**src/rtl/rpn_stack_core.sv**
```systemverilog
// RPN stack engine: TOS held in a register, lower entries in a synchronous-read RAM.
// Commands arrive over valid/ready; two-operand ops take IDLE->READ->EXEC.
module rpn_stack_core #(
    parameter int WIDTH = 8,
    parameter int DEPTH = 16,
    localparam int AW = $clog2(DEPTH)
) (
    input  logic             CLOCK_50,
    input  logic             reset_n,
    input  logic             cmd_valid,
    input  logic [2:0]       cmd_op,
    input  logic [WIDTH-1:0] cmd_data,
    output logic             cmd_ready,
    output logic [WIDTH-1:0] top,
    output logic [AW:0]      depth,
    output logic             err,
    output logic [1:0]       err_code
);

    localparam logic [2:0] OP_PUSH  = 3'b000;
    localparam logic [2:0] OP_POP   = 3'b001;
    localparam logic [2:0] OP_ADD   = 3'b010;
    localparam logic [2:0] OP_SUB   = 3'b011;
    localparam logic [2:0] OP_MUL   = 3'b100;
    localparam logic [2:0] OP_DUP   = 3'b101;
    localparam logic [2:0] OP_SWAP  = 3'b110;
    localparam logic [2:0] OP_CLEAR = 3'b111;

    localparam logic [1:0] E_UNDER = 2'b01;
    localparam logic [1:0] E_OVER  = 2'b10;
    localparam logic [1:0] E_ARITH = 2'b11;

    localparam logic [AW:0] D_FULL = (AW+1)'(DEPTH);
    localparam logic [AW:0] D_ZERO = {(AW+1){1'b0}};
    localparam logic [AW:0] D_ONE  = (AW+1)'(1);
    localparam logic [AW:0] D_TWO  = (AW+1)'(2);

    typedef enum logic [1:0] {S_IDLE = 2'b00, S_READ = 2'b01, S_EXEC = 2'b10} state_t;

    state_t             state_q, state_d;
    logic [WIDTH-1:0]   top_q, top_d;
    logic [AW:0]        depth_q, depth_d;
    logic               err_q, err_d;
    logic [1:0]         code_q, code_d;
    logic               ready_q;
    logic [2:0]         op_q, op_d;
    logic [WIDTH-1:0]   rd_q;
    logic [WIDTH-1:0]   mem_q [DEPTH];

    logic               wr_en_s;
    logic [AW-1:0]      wr_addr_s;
    logic [AW-1:0]      sp_addr_s;
    logic [AW-1:0]      nos_addr_s;
    logic               raise_s;
    logic [1:0]         raise_code_s;
    logic               clr_s;
    logic [WIDTH:0]     alu_s;

    // Returns {overflow, result} for the arithmetic opcodes; NOS is the left operand.
    function automatic logic [WIDTH:0] alu(input logic [2:0] op,
                                           input logic [WIDTH-1:0] a,
                                           input logic [WIDTH-1:0] b);
        logic [WIDTH:0]     sum;
        logic [2*WIDTH-1:0] prod;
        sum  = {1'b0, a} + {1'b0, b};
        prod = {{WIDTH{1'b0}}, a} * {{WIDTH{1'b0}}, b};
        case (op)
            OP_ADD:  alu = sum;
            OP_SUB:  alu = {(a < b), a - b};
            OP_MUL:  alu = {(|prod[2*WIDTH-1:WIDTH]), prod[WIDTH-1:0]};
            default: alu = {1'b0, a};
        endcase
    endfunction

    assign sp_addr_s  = AW'(depth_q - D_ONE);
    assign nos_addr_s = AW'(depth_q - D_TWO);
    assign alu_s      = alu(op_q, rd_q, top_q);

    // Next-state, datapath and error-flag decisions.
    always_comb begin
        state_d      = state_q;
        top_d        = top_q;
        depth_d      = depth_q;
        err_d        = err_q;
        code_d       = code_q;
        op_d         = op_q;
        wr_en_s      = 1'b0;
        wr_addr_s    = sp_addr_s;
        raise_s      = 1'b0;
        raise_code_s = 2'b00;
        clr_s        = 1'b0;
        case (state_q)
            S_IDLE: begin
                if (cmd_valid && ready_q) begin
                    op_d = cmd_op;
                    case (cmd_op)
                        OP_PUSH: begin
                            if (depth_q == D_FULL) begin
                                raise_s = 1'b1; raise_code_s = E_OVER;
                            end else begin
                                wr_en_s = (depth_q != D_ZERO);
                                top_d   = cmd_data;
                                depth_d = depth_q + D_ONE;
                            end
                        end
                        OP_POP: begin
                            if (depth_q == D_ZERO) begin
                                raise_s = 1'b1; raise_code_s = E_UNDER;
                            end else if (depth_q == D_ONE) begin
                                depth_d = D_ZERO;
                                top_d   = {WIDTH{1'b0}};
                            end else begin
                                state_d = S_READ;
                            end
                        end
                        OP_ADD, OP_SUB, OP_MUL, OP_SWAP: begin
                            if (depth_q < D_TWO) begin
                                raise_s = 1'b1; raise_code_s = E_UNDER;
                            end else begin
                                state_d = S_READ;
                            end
                        end
                        OP_DUP: begin
                            if (depth_q == D_ZERO) begin
                                raise_s = 1'b1; raise_code_s = E_UNDER;
                            end else if (depth_q == D_FULL) begin
                                raise_s = 1'b1; raise_code_s = E_OVER;
                            end else begin
                                wr_en_s = 1'b1;
                                depth_d = depth_q + D_ONE;
                            end
                        end
                        OP_CLEAR: begin
                            depth_d = D_ZERO;
                            top_d   = {WIDTH{1'b0}};
                            clr_s   = 1'b1;
                        end
                        default: begin
                            state_d = S_IDLE;
                        end
                    endcase
                end else begin
                    state_d = S_IDLE;
                end
            end
            S_READ: begin
                state_d = S_EXEC;
            end
            S_EXEC: begin
                state_d = S_IDLE;
                if (op_q == OP_SWAP) begin
                    wr_en_s   = 1'b1;
                    wr_addr_s = nos_addr_s;
                    top_d     = rd_q;
                end else begin
                    top_d   = alu_s[WIDTH-1:0];
                    depth_d = depth_q - D_ONE;
                    raise_s = alu_s[WIDTH];
                    raise_code_s = E_ARITH;
                end
            end
            default: begin
                state_d = S_IDLE;
            end
        endcase
        // Only the first error since the last clear is remembered.
        if (clr_s) begin
            err_d  = 1'b0;
            code_d = 2'b00;
        end else if (raise_s && !err_q) begin
            err_d  = 1'b1;
            code_d = raise_code_s;
        end else begin
            err_d  = err_q;
        end
    end

    // Control and output registers with synchronous active-low reset.
    always_ff @(posedge CLOCK_50) begin
        if (!reset_n) begin
            state_q <= S_IDLE;
            top_q   <= {WIDTH{1'b0}};
            depth_q <= D_ZERO;
            err_q   <= 1'b0;
            code_q  <= 2'b00;
            ready_q <= 1'b0;
            op_q    <= OP_PUSH;
        end else begin
            state_q <= state_d;
            top_q   <= top_d;
            depth_q <= depth_d;
            err_q   <= err_d;
            code_q  <= code_d;
            ready_q <= (state_d == S_IDLE);
            op_q    <= op_d;
        end
    end

    // Stack RAM write port; a reset edge suppresses any pending write.
    always_ff @(posedge CLOCK_50) begin
        if (reset_n && wr_en_s) begin
            mem_q[wr_addr_s] <= top_q;
        end
    end

    // Synchronous NOS read issued in READ, consumed in EXEC.
    always_ff @(posedge CLOCK_50) begin
        if (state_q == S_READ) begin
            rd_q <= mem_q[nos_addr_s];
        end
    end

    assign cmd_ready = ready_q;
    assign top       = top_q;
    assign depth     = depth_q;
    assign err       = err_q;
    assign err_code  = code_q;

endmodule

```
**config.mk**
```make
export PLATFORM = asap7
export DESIGN_NAME = rpn_stack_core
export DESIGN_NICKNAME = d
export VERILOG_FILES = /design/src/rtl/rpn_stack_core.sv
export SDC_FILE = /design/constraint.sdc
export NUM_CORES = 1
export LEC_CHECK = 0
export BUFFER_PORTS_ARGS = -buffer_cell BUFx4_ASAP7_75t_R
export CORE_MARGIN = 2
export CORE_UTILIZATION = 55
export CORNER = TC
export CTS_CLUSTER_SIZE = 24
export DETAILED_ROUTE_END_ITERATION = 6
export GPL_ROUTABILITY_DRIVEN = 0
export GPL_TIMING_DRIVEN = 0
export PLACE_DENSITY = 0.77
export SLEW_MARGIN = 40
export SYNTH_ARGS = -nofsm -noshare
export SYNTH_HDL_FRONTEND = slang
export SYNTH_SLANG_ARGS = --single-unit
```
**constraint.sdc**
```tcl
# times in ps, capacitances in fF
create_clock -name CLOCK_50 -period 750 [get_ports CLOCK_50]
set_input_delay 150 -clock CLOCK_50 [delete_from_list [all_inputs] [get_ports CLOCK_50]]
set_output_delay 150 -clock CLOCK_50 [all_outputs]
set_load 10 [all_outputs]
```
After elaboration in Yosys (flattened, before gate mapping)
Memories as Yosys holds them, arrays and structs flattened. A register that Yosys moved wholly into a read port is not among the register bits. Cells that the tools add are included.

Equal/unequal tests: 23. $lt $le $gt $ge: 2. Add/sub/neg operators: 5. Reductions and logical operators: 16. Multipliers: 1. Bitwise gates (word level): 1. Mux-type cells: 52.

Operators with widths (count): 8-bit two-way mux (5); 5-bit two-way mux (6); 9-bit one-hot mux with 3 select lines (1); 8-bit one-hot mux with 3 select lines (1); 5-bit one-hot mux with 4 select lines (1); 3-bit equality test, second input constant (6); 1-bit two-way mux (18); 8-bit by 8-bit multiplier with 16-bit output (1); 2-bit two-way mux (8); 8-bit one-hot mux with 2 select lines (1); 3-bit by 2-bit equality test with 1-bit output, second input constant (4); 3-bit inequality test, second input constant (4); 2-bit one-hot mux with 2 select lines (3); 5-bit one-hot mux with 2 select lines (1); 8-bit by 8-bit adder with 9-bit output (1); 8-bit less-than comparator (1); 4-bit two-way mux (2); 2-bit one-hot mux with 4 select lines (1); 8-bit OR reduction (1); 8-bit subtractor (1); 7-bit AND reduction (1); 1-bit one-hot mux with 2 select lines (3); 6-bit AND reduction (1); 5-bit by 1-bit adder with 5-bit output, second input constant (1); 23 further kinds (27).

Word-level logic and storage cells: 108. Bits in registers: 22. Bits of input ports: 14. Memories kept: 1. Bits in writable memories: 128.

Memories: mem_q (words 16, bits a word 8, rd ports 1, clocked after memory_dff 1, write ports 1, RTL line 48) `logic [WIDTH-1:0] mem_q [DEPTH];`.

Logic depth before layout (Yosys ltp)
Gate-level depths: netlist of the first run.

Depth in word-level cells: 9. Depth in mapped cells: 21. Gate-level depth less buffers: 20.

Worst setup path before layout of the first run
Ideal clock, no wire load.

Kind: reg-to-reg. Start: register top_q[2], in the netlist top[2]. End: register code_q[0], in the netlist err_code[0]. Slack: 0.0 ps. Library setup time: 6.8 ps. Path buffers: 2. Stages on the path, launching flop included: 20. Data arrival time: 743.3 ps. Cells stage by stage: DFFHQNx1 -> BUFx2 -> BUFx2 -> OR2x2 -> FAx1 -> FAx1 -> XOR2x2 -> FAx1 -> INVx1 -> FAx1 -> INVx1 -> FAx1 -> MAJx2 -> MAJx2 -> OR3x1 -> OA211x2 -> AO221x1 -> OA211x2 -> OR3x1 -> OA211x2.

Longest elaborated chain between the ends: 6. Elaborated cells on any way between the ends: 8.

RTL lines: from (decl) (RTL line 41) `logic [WIDTH-1:0] top_q, top_d;`; from (signal assigned) (RTL line 182) `top_q <= {WIDTH{1'b0}};`; from (signal assigned) (RTL line 190) `top_q <= top_d;`; 8-bit by 8-bit multiplier with 16-bit output (RTL line 66) `prod = {{WIDTH{1'b0}}, a} * {{WIDTH{1'b0}}, b};`; 8-bit OR reduction (RTL line 70) `OP_MUL: alu = {(|prod[2*WIDTH-1:WIDTH]), prod[WIDTH-1:0]};`; 9-bit one-hot mux with 3 select lines (*) (RTL line 67) `case (op)`; 1-bit two-way mux (*) (RTL line 151) `if (op_q == OP_SWAP) begin`; 1-bit one-hot mux with 2 select lines (*) (RTL line 92) `case (state_q)`; 1-bit logical AND (*) (RTL line 170) `end else if (raise_s && !err_q) begin`; to (signal assigned) (RTL line 193) `code_q <= code_d;`; to (decl) (RTL line 44) `logic [1:0] code_q, code_d;`.

Mark *: on every way between the ends. The rest lies on a longest branch, timed or not. A chain may end at the register's enable or synchronous reset.

Worst setup path in the final report of the first run
Ends and elaborated chain as after synthesis.

==> results.py, run 1 <==
metrics = {
    "setup_path": {
        "cp_max_fo": 10,
        "worst-endpoint-arrival_ps": 813,
        "timing_worst_setup_path_type": "flop to flop",
        "cp-end-kind": "flop",
        "worstPathRequired_ps": 830,
        "start_kind": "flop",
    },
    "drt": {
        "remaining_drc_errors": 0,
        "vias": 11100,
        "dr.first_iter.drc_count": 283,
        "ant_nets": 0,
        "drt-vias-per-instance": 7.79,
        "totalWireLength_um": 3420,
        "dr.pass1.iters": 4,
        "post_drt_wl_per_cell_um": 2.39,
    },
    "yosys": {
        "netlist_top_cells_area": "DFFHQNx1 (31%), NAND2x1 (11%), OA21x2 (9.6%)",
        "synth-seq-area-share": 0.306,
        "netlist_instances": 1231,
        "ys_types": 38,
        "yosys_register_bits": 158,
        "ys_warn_count": 1,
        "ys_async_sr_fraction": 0,
        "synth_top_area_cell": "DFFHQNx1",
        "syn_nets": 1290,
        "mappedNetlistArea_um2": 151,
        "yosysTopAreaCellShare": 0.306,
        "synthFlopType": "DFFHQNx1",
        "syn_avg_cell_area_um2": 0.122,
    },
    "pwr": {
        "p_leak_nw": 178,
        "pwr-share-comb": 0.281,
        "power_density_mw_per_mm2": 4300,
        "ir_drop_mv": 3.42,
        "p_sw_frac": 0.345,
        "power_frac_clock": 0.328,
        "p_int_mw": 0.464,
        "power_switching_mw": 0.245,
        "p_seq_frac": 0.390,
    },
    "layout": {
        "final_util": 0.618,
        "drive_gt1_frac": 0.393,
        "fin_nets": 1357,
        "regArea_um2": 46.1,
        "syn_to_final_growth_pct": 9.44,
        "design_area_um2": 165,
        "final_cell_mix": "NAND2x1 (197), DFFHQNx1 (157), OA21x2 (142)",
        "final_common_cell": "NAND2x1",
        "fill_cells": 1409,
        "num_antenna_cells": 0,
        "multi_input_area_um2": 92.0,
    },
    "clock_network": {
        "cts_hold_buf": 0,
        "max-clock-path-buffers": 2,
        "cts-root-buf": "BUFx4",
        "numCtsBuffers": 17,
        "clock_latency_ps": 90,
        "cts_num_sinks": 158,
        "path_clk_slew_ps": 21,
        "cts_tree": "done",
        "htree_levels": 4,
    },
    "placed_design": {
        "dpl_cell_area_um2": 157,
        "io_buffer_count": 28,
        "place_hpwl_um": 2510,
    },
    "die": {
        "core-area_um2": 267,
        "io_pins": 31,
        "die_area_um2": 423,
        "num_rows": 60,
        "die_w_um": 20.6,
        "die_y_um": 20.6,
        "initial_core_util": 0.565,
    },
    "sta": {
        "max_freq_ghz": 1.36,
        "fin_skew_ps": 8.17,
        "setup_violations": 0,
        "min_period_over_period": 0.977,
        "relSlewSlack": 0.632,
        "min_period_ps": 733,
        "slew_violations": 0,
        "hold_viol": 0,
        "worst_slew_pin_slew_ps": 118,
    },
    "global_route": {
        "grt_usage": 0.0957,
        "grt_pass1_wl_um": 5270,
        "grt_max_degree": 19,
        "grt_pass1_vias": 9840,
        "overflow": 0,
    },
    "job": {
        "cap_violations": 0,
    },
    "outcome": {
        "status": "finished clean",
    },
    "hold_path": {
        "hold_class": "flop to flop",
    },
}
==> power groups by stage <==
stage	combinational, mW	clock (mW)	sequential, mW
6_report	0.200	0.233	0.277
5_1_grt	0.207	0.241	0.277
4_1_cts	0.194	0.233	0.278
3_5_place_dp	0.189	0	0.287
3_3_place_gp	0.188	0	0.287
2_1_floorplan	0.162	0	0.286
==> cell families after synthesis <==
kind of cell	Yosys count	synth area share
simple gates	422	0.251
compound gates	339	0.248
flops	158	0.306
buf+inv	218	0.0842
fa+ha+maj	55	0.0696
xor+xnor	39	0.0416
==> metal layers <==
metal  global-route usage  routed length [µm]  vias to the layer above
M1                      -                   -                     4153
M2                  0.223                1260                     6193
M3                  0.204                1740                      747
M4                 0.0222                 378                       53
M5                 0.0128                  46                        0
M6                      0                   0                        0
M7                      0                   0                        -
==> synth_stat cells, types with 5 or more instances <==
master and n:
AND2x2 36, AND3x1 34, AND4x1 8, AO21x1 55, AO221x1 14, AOI21x1 17, AOI22x1 5, BUFx2 70
BUFx3 12, DFFHQNx1 158, FAx1 45, INVx1 129, MAJx2 10, NAND2x1 197, NOR2x1 58, OA211x2 72
OA21x2 142, OA22x2 15, OAI21x1 5, OR2x2 26, OR3x1 38, OR4x1 17, XNOR2x2 31, XOR2x2 7
==> stage by stage <==
stage	hold WS (ps)	setup TNS [ps]	setup WS, ps	cells	total power, mW
6_report	64.9	0	17.3	1431	0.709
5_1_grt	65.9	-3.46	-3.46	1431	0.725
4_1_cts	64.8	0	1.38	1424	0.705
3_5_place_dp	64.5	-162	-68.0	1379	0.476
3_3_place_gp	64.5	-140	-61.1	1379	0.475
2_1_floorplan	63.0	0	2.45	1231	0.448
==> final cells by class <==
class,instances,area share
buffer,88,0.0441
tap,120,0.0212
timing repair buffer,49,0.0288
clock inverter,15,0.0143
sequential,158,0.279
inverter,129,0.0343
multi-input combinational,855,0.557
clock buffer,17,0.0204
==> flip-flops by register name (all words and copies together), names as in the netlist <==
register,cells
err_code,2
op_q,3
top,8
mem_q,128
cmd_ready,1
depth,5
rd_q,8
state_q,2
err,1
==> final timing paths <==
kind                start            to  slack (ps)  cells past startpoint
max                top[2]   err_code[0]          17                     18
max reg2reg        top[2]   err_code[0]          17                     18
min reg2reg  mem_q[12][3]  mem_q[12][3]          65                      2
min          mem_q[12][3]  mem_q[12][3]          65                      2
==> timing repair <==
item                       CTS  global route
gates resized for setup      4            11
pin swaps                    8             8
setup endpoints to repair    3             2
setup buffers               13             8
==> worst max-delay path: stages, from the launching register on <==
cell and delay (ps):
DFFHQNx1 61, BUFx6f 28, BUFx6f 24, NOR2x1 16
FAx1 63, XOR2x2 50, FAx1 37, INVx1 19
FAx1 80, BUFx3 28, BUFx3 20, MAJx2 28
MAJx2 28, XNOR2x2 28, OR5x1 41, OR5x1 56
OA211x2 45, OR3x1 30, OA211x2 34
Note: power is estimated with default switching activity, not from simulation.
==> run 2, diff against run 1 <==
Settings changed: ABC_AREA from default to 1, CAP_MARGIN from default to 40, CELL_PAD_IN_SITES_DETAIL_PLACEMENT from default to 1, CELL_PAD_IN_SITES_GLOBAL_PLACEMENT from default to 1, CORE_UTILIZATION 55 to 45, PLACE_DENSITY 0.77 to default, PLACE_DENSITY_LB_ADDON from default to 0.1.
==> run 2 against run 1 <==
Setup slack improved by 13 ps. Synthesized cell count rose by 2.9%. Synthesized area fell by 0.58%. Hold slack got worse by 0.65 ps. Clock power rose by 8.6%. Die area rose by 17%. Via count fell by 2.6%. Largest power group unchanged.
==> results.py, run 2 <==
metrics = {
    "sta": {
        "fin_skew_ps": 8.12,
        "hold_viol": 0,
        "min_period_over_period": 0.960,
        "relSlewSlack": 0.703,
        "fin_tns_setup_ps": 0,
        "slew_violations": 0,
        "max_freq_ghz": 1.39,
        "min_period_ps": 720,
        "rsz0062_at_grt": "no",
        "worst_slew_pin_slew_ps": 94.9,
        "setup_violations": 0,
    },
    "setup_path": {
        "cp_top_family": "buffers and inverters",
        "cp-end-kind": "flop",
        "worst-endpoint-arrival_ps": 793,
        "worstPathRequired_ps": 823,
        "timing_worst_setup_path_type": "flop to flop",
        "r2r-end": "err_code[1]",
        "r2r_slack_ps": 30,
        "cpPeakStageDelay_ps": 73,
        "r2r-start": "top[5]",
        "path_buf_inv": 6,
        "reg2reg_depth": 21,
        "worstPathCellList": "BUFx2 > INVx1 > BUFx2 > NAND2x1 > FAx1 > FAx1 > INVx1 > FAx1 > BUFx3 > XOR2x2 > XOR2x2 > INVx1 > AOI21x1 > NAND2x1 > OAI21x1 > NAND3x1 > OAI21x1 > AOI21x1 > OAI21x1 > AND2x2 > NOR2x1",
        "cp_max_fo": 10,
        "start_kind": "flop",
        "critPathSlowestCell": "DFFHQNx1",
    },
    "pwr": {
        "pwr-share-comb": 0.274,
        "ir_drop_mv": 1.60,
        "p_leak_nw": 164,
        "p_int_mw": 0.480,
        "power_density_mw_per_mm2": 4410,
        "p_seq_frac": 0.377,
        "power_switching_mw": 0.243,
        "power_frac_clock": 0.349,
        "p_sw_frac": 0.336,
    },
    "drt": {
        "post_drt_wl_per_cell_um": 2.51,
        "m4_length_um": 260,
        "vias": 10900,
        "drt-vias-per-instance": 7.41,
        "remaining_drc_errors": 0,
        "dr.pass1.iters": 4,
        "wl_m3_um": 1860,
        "wl_m2_um": 1530,
        "totalWireLength_um": 3680,
        "ant_nets": 0,
        "dr.first_iter.drc_count": 239,
    },
    "yosys": {
        "netlist_top_cells_area": "DFFHQNx1 (31%), NOR2x1 (11%), AO21x1 (7.3%)",
        "yosysTopAreaCellShare": 0.307,
        "synth-seq-area-share": 0.307,
        "synthFlopType": "DFFHQNx1",
        "ys_types": 35,
        "syn_nets": 1326,
        "netlist_instances": 1267,
        "ys_async_sr_fraction": 0,
        "ys_top_cells_by_count": "INVx1 (220), NOR2x1 (180), DFFHQNx1 (158)",
        "synth_top_area_cell": "DFFHQNx1",
        "mappedNetlistArea_um2": 150,
        "synthMostInstantiatedCell": "INVx1",
        "syn_avg_cell_area_um2": 0.118,
        "ys_warn_count": 1,
        "yosys_register_bits": 158,
    },
    "die": {
        "core-area_um2": 323,
        "io_pins": 31,
        "initial_core_util": 0.464,
        "die_area_um2": 495,
        "num_rows": 66,
        "die_w_um": 22.2,
        "die_y_um": 22.2,
    },
    "global_route": {
        "grt_pass1_vias": 9984,
        "overflow": 0,
        "grt_usage": 0.0891,
        "grt_pass1_wl_um": 5600,
        "grt_max_degree": 20,
    },
    "layout": {
        "fin_nets": 1380,
        "num_antenna_cells": 0,
        "fill_cells": 2302,
        "drive_gt1_frac": 0.275,
        "final_common_cell": "INVx1",
        "fin_cells": 1466,
        "syn_to_final_growth_pct": 9.60,
        "largest_reg_flops": 128,
        "regMostFlops": "mem_q",
        "final_cell_mix": "INVx1 (213), NOR2x1 (180), DFFHQNx1 (157)",
    },
    "hold_path": {
        "hold_depth": 1,
        "hold_class": "flop to flop",
        "hold_end": "err",
        "hold_start": "err",
    },
    "placed_design": {
        "io_buffer_count": 29,
        "dpl.cell_count": 1428,
        "place_hpwl_um": 2870,
    },
    "clock_network": {
        "max-clock-path-buffers": 2,
        "cts_num_sinks": 158,
        "cts_hold_buf": 0,
        "htree_levels": 4,
        "path_clk_slew_ps": 19,
        "cts_tree": "done",
        "clock_latency_ps": 88,
        "numCtsBuffers": 17,
        "cts-root-buf": "BUFx4",
    },
    "outcome": {
        "status": "finished clean",
    },
    "job": {
        "cap_violations": 0,
    },
}
run 2: cell count changes after synthesis, sizes merged, moves of 17 or more:
| cell | delta |
|---|---|
| NOR2 | +126 |
| INV | +97 |
| NAND2 | -76 |
| AO21 | +75 |
| OA211 | -54 |
| OA21 | -43 |
| XNOR2 | -30 |
| XOR2 | +28 |
| AO221 | +26 |
| OR2 | -26 |
| OR3 | -22 |
| BUF | -19 |
| OR4 | -17 |
run 2: cells by family (layout without fill, tap and decap cells):
group | count (synthesis) | after routing | synth area share
adders and majority gates | 47 | 47 | 0.0630
and+or+nand+nor | 379 | 379 | 0.235
buffers and inverters | 296 | 363 | 0.107
AOI/OAI and AO/OA | 350 | 350 | 0.248
DFF | 158 | 158 | 0.307
xor gates and xnor gates | 37 | 37 | 0.0396
run 2: layout make-up:
type / count / area, µm² / area share
Clock buffer: 21 / 4.56 / 0.0278
Buffer: 69 / 6.08 / 0.0370
Tap cell: 132 / 3.85 / 0.0234
Multi-Input combinational cell: 813 / 87.8 / 0.535
Clock inverter: 11 / 2.13 / 0.0130
Sequential cell: 158 / 46.1 / 0.281
Timing Repair Buffer: 36 / 3.57 / 0.0217
Inverter: 226 / 10.2 / 0.0619
run 2: what timing repair did:
action | 4_1_cts | 5_1_grt
setup buffers | 3 | 4
resized for setup | 4 | 18
endpoints found under the setup margin | 3 | 3
pin swaps | 3 | 8
run 2: worst reg2reg max path, stage by stage, from the launching register on:
cell and delay [ps]:
DFFHQNx1 73, BUFx2 42, INVx1 30, BUFx2 47
NAND2x1 31, FAx1 66, FAx1 49, INVx1 21
FAx1 57, BUFx3 25, XOR2x2 35, XOR2x2 32
INVx1 17, AOI21x1 17, NAND2x1 20, OAI21x1 15
NAND3x1 20, OAI21x1 17, AOI21x1 27, OAI21x1 26
AND2x2 30, NOR2x1 11
run 2: stage by stage:
stage	worst slack [ps]	hold slack (ps)	power, mW	area, µm²	utilization
finish	30.3	64.3	0.724	164	0.508
global placement	-48.8	61.5	0.476	157	0.485
CTS	1.37	65.2	0.723	164	0.506
floorplan	14.5	57.2	0.443	150	-
global route	0.171	66.3	0.741	164	0.508
detailed placement	-55.6	64.7	0.477	157	0.485
run 2: how the worst max path moves through the flow:
stage,start,to,slack [ps],cells after the start
after floorplan,top[2],err_code[0],15,20
after global placement,top[2],err_code[0],-49,20
after detailed placement,top[2],err_code[1],-56,20
after CTS,top[2],err_code[1],1,24
after global routing,top[5],err_code[1],0.2,22
final,top[5],err_code[1],30,21
run 2: layer usage:
metal	part of all wire	vias to the layer above	global-route usage
M1	-	4079	-
M2	0.41	6235	0.214
M3	0.50	500	0.186
M4	0.071	43	0.0152
M5	0.010	0	0.0125
M6	0	0	0
M7	0	-	0
run 2: power groups by stage:
| stage | clock [mW] | sequential, mW | combinational, mW |
|---|---|---|---|
| finish | 0.253 | 0.273 | 0.198 |
| global route | 0.261 | 0.273 | 0.207 |
| CTS | 0.253 | 0.273 | 0.196 |
| detailed placement | 0 | 0.282 | 0.194 |
| global placement | 0 | 0.282 | 0.193 |
| floorplan | 0 | 0.281 | 0.162 |
==> run 3, diff against run 2 <==
Settings changed: PLACE_DENSITY_LB_ADDON 0.1 to 0.12.
==> run 3 against run 2 <==
Clock skew is 1.3 ps higher. Register-to-register slack hardly changed. Final area is 0.29% higher. Via count is 0.31% higher. Final cell count is 0.14% higher. Sequential share of layout area is 0.082 points lower. Global-route usage hardly changed. Critical path type unchanged. Critical endpoint is now err_code[0]. Largest cell class unchanged.
==> results.py, run 3 (synthesis results as in run 2) <==
metrics = {
    "outcome": {
        "status": "finished clean",
    },
    "global_route": {
        "grt_usage": 0.0889,
        "grt_pass1_wl_um": 5600,
        "grt_max_degree": 20,
        "grt_pass1_vias": 10000,
        "overflow": 0,
    },
    "drt": {
        "wl_m3_um": 1850,
        "top_layer_used": "M5",
        "dr.first_iter.drc_count": 258,
        "remaining_drc_errors": 0,
        "ant_nets": 0,
        "totalWireLength_um": 3690,
        "drt-vias-per-instance": 7.42,
        "m4_length_um": 268,
        "dr.pass1.iters": 4,
        "vias": 10900,
        "wl_m2_um": 1520,
        "post_drt_wl_per_cell_um": 2.51,
    },
    "setup_path": {
        "start_kind": "flop",
        "worstPathRequired_ps": 824,
        "r2r-end": "err_code[0]",
        "worst-endpoint-arrival_ps": 794,
        "reg2reg_depth": 20,
        "r2r_slack_ps": 30,
        "cp-end-kind": "flop",
        "r2r-start": "top[5]",
        "timing_worst_setup_path_type": "flop to flop",
        "cp_max_fo": 10,
    },
    "layout": {
        "design_area_um2": 165,
        "final_cell_mix": "INVx1 (214), NOR2x1 (180), DFFHQNx1 (157)",
        "fin_nets": 1382,
        "regMostFlops": "mem_q",
        "drive_gt1_frac": 0.275,
        "final_common_cell": "INVx1",
        "largest_reg_flops": 128,
        "num_antenna_cells": 0,
        "syn_to_final_growth_pct": 9.92,
    },
    "sta": {
        "worst_slew_pin_slew_ps": 96.2,
        "rsz0062_at_grt": "no",
        "setup_violations": 0,
        "min_period_ps": 720,
        "min_period_over_period": 0.960,
        "fin_skew_ps": 9.39,
        "slew_violations": 0,
        "hold_viol": 0,
        "relSlewSlack": 0.699,
        "hold-worst-slack_ps": 61.6,
        "max_freq_ghz": 1.39,
    },
    "hold_path": {
        "hold_depth": 1,
        "hold_class": "flop to flop",
        "hold_end": "err",
        "hold_start": "err",
    },
    "die": {
        "core-area_um2": 323,
        "die_area_um2": 495,
        "io_pins": 31,
        "die_w_um": 22.2,
        "num_rows": 66,
        "initial_core_util": 0.464,
        "die_y_um": 22.2,
    },
    "placed_design": {
        "io_buffer_count": 29,
        "place_hpwl_um": 2860,
        "dpl_cell_area_um2": 157,
    },
    "pwr": {
        "p_leak_nw": 164,
        "ir_drop_mv": 1.46,
        "power_density_mw_per_mm2": 4350,
    },
    "clock_network": {
        "htree_levels": 4,
        "cts_tree": "done",
        "numCtsBuffers": 17,
        "max-clock-path-buffers": 2,
        "cts-root-buf": "BUFx4",
        "cts_num_sinks": 158,
        "cts_hold_buf": 0,
        "clock_latency_ps": 90,
        "path_clk_slew_ps": 18,
    },
    "job": {
        "cap_violations": 0,
    },
}
run 3: changes by cell type in the layout (fill, tap and decap cells not counted):
cell / before / now
BUFx2: 39 / 41
CKINVDCx8: 0 / 2
INVx5: 4 / 2
INVx6: 1 / 3
BUFx24: 2 / 1
BUFx3: 29 / 28
CKINVDCx6p67: 2 / 3
INVx1: 213 / 214
INVx2: 10 / 9
INVx8: 2 / 1
run 3: worst max-delay path by stage:
| stage | startpoint | end | slack, ps |
|---|---|---|---|
| 2_1_floorplan | top[2] | err_code[0] | 15 |
| 3_5_place_dp | top[2] | err_code[1] | -55 |
| 5_1_grt | top[5] | err_code[0] | 0.6 |
| 3_3_place_gp | top[2] | err_code[0] | -51 |
| 6_report | top[5] | err_code[0] | 30 |
| 4_1_cts | top[4] | err_code[1] | 0.6 |
run 3: power by group:
| part | internal, mW | leakage [nW] | total [mW] | switching (mW) |
|---|---|---|---|---|
| combinational | 0.0757 | 121 | 0.198 | 0.122 |
| sequential | 0.265 | 34.5 | 0.273 | 0.00721 |
| clock | 0.126 | 8.16 | 0.246 | 0.120 |
| total | 0.467 | 164 | 0.716 | 0.249 |
run 3: cell type report:
class	instances	area, µm²
sequential	158	46.1
buffer	69	6.08
clock buffer	19	4.01
multi-input combinational	813	87.8
tap	132	3.85
clock inverter	13	3.00
inverter	226	10.1
fill	2307	159
timing repair buffer	38	3.75
run 3: worst max-delay path, stage by stage (launching register included):
cell      delay (ps)
DFFHQNx1          72
BUFx2             41
INVx1             33
BUFx3             40
NAND2x1           22
FAx1              70
FAx1              59
INVx1             21
FAx1              64
XOR2x2            48
XOR2x2            32
INVx1             17
AOI21x1           16
NAND2x1           19
OAI21x1           15
NAND3x1           20
OAI21x1           17
AOI21x1           24
OAI21x1           25
AND2x2            30
NOR2x1            11
run 3: metal layers:
layer	vias up	global-route usage
M7	-	0
M6	0	0
M5	0	0.0131
M4	45	0.0165
M3	494	0.184
M2	6271	0.214
M1	4081	-
run 3: through the flow:
stage / setup TNS, ps / power (mW) / worst slack [ps] / utilization / instances
floorplan: 0 / 0.443 / 14.5 / - / 1267
global placement: -130 / 0.475 / -50.9 / 0.485 / 1428
detailed placement: -140 / 0.476 / -54.5 / 0.485 / 1428
CTS: 0 / 0.716 / 0.649 / 0.507 / 1462
global route: 0 / 0.733 / 0.559 / 0.510 / 1468
finish: 0 / 0.716 / 30.0 / 0.510 / 1468
run 3: repair_timing:
| item | CTS | global route |
|---|---|---|
| pin swaps | 3 | 9 |
| setup endpoints to repair | 3 | 3 |
| resized for setup | 5 | 15 |
| cloned | 0 | 0 |
| setup buffers | 3 | 6 |
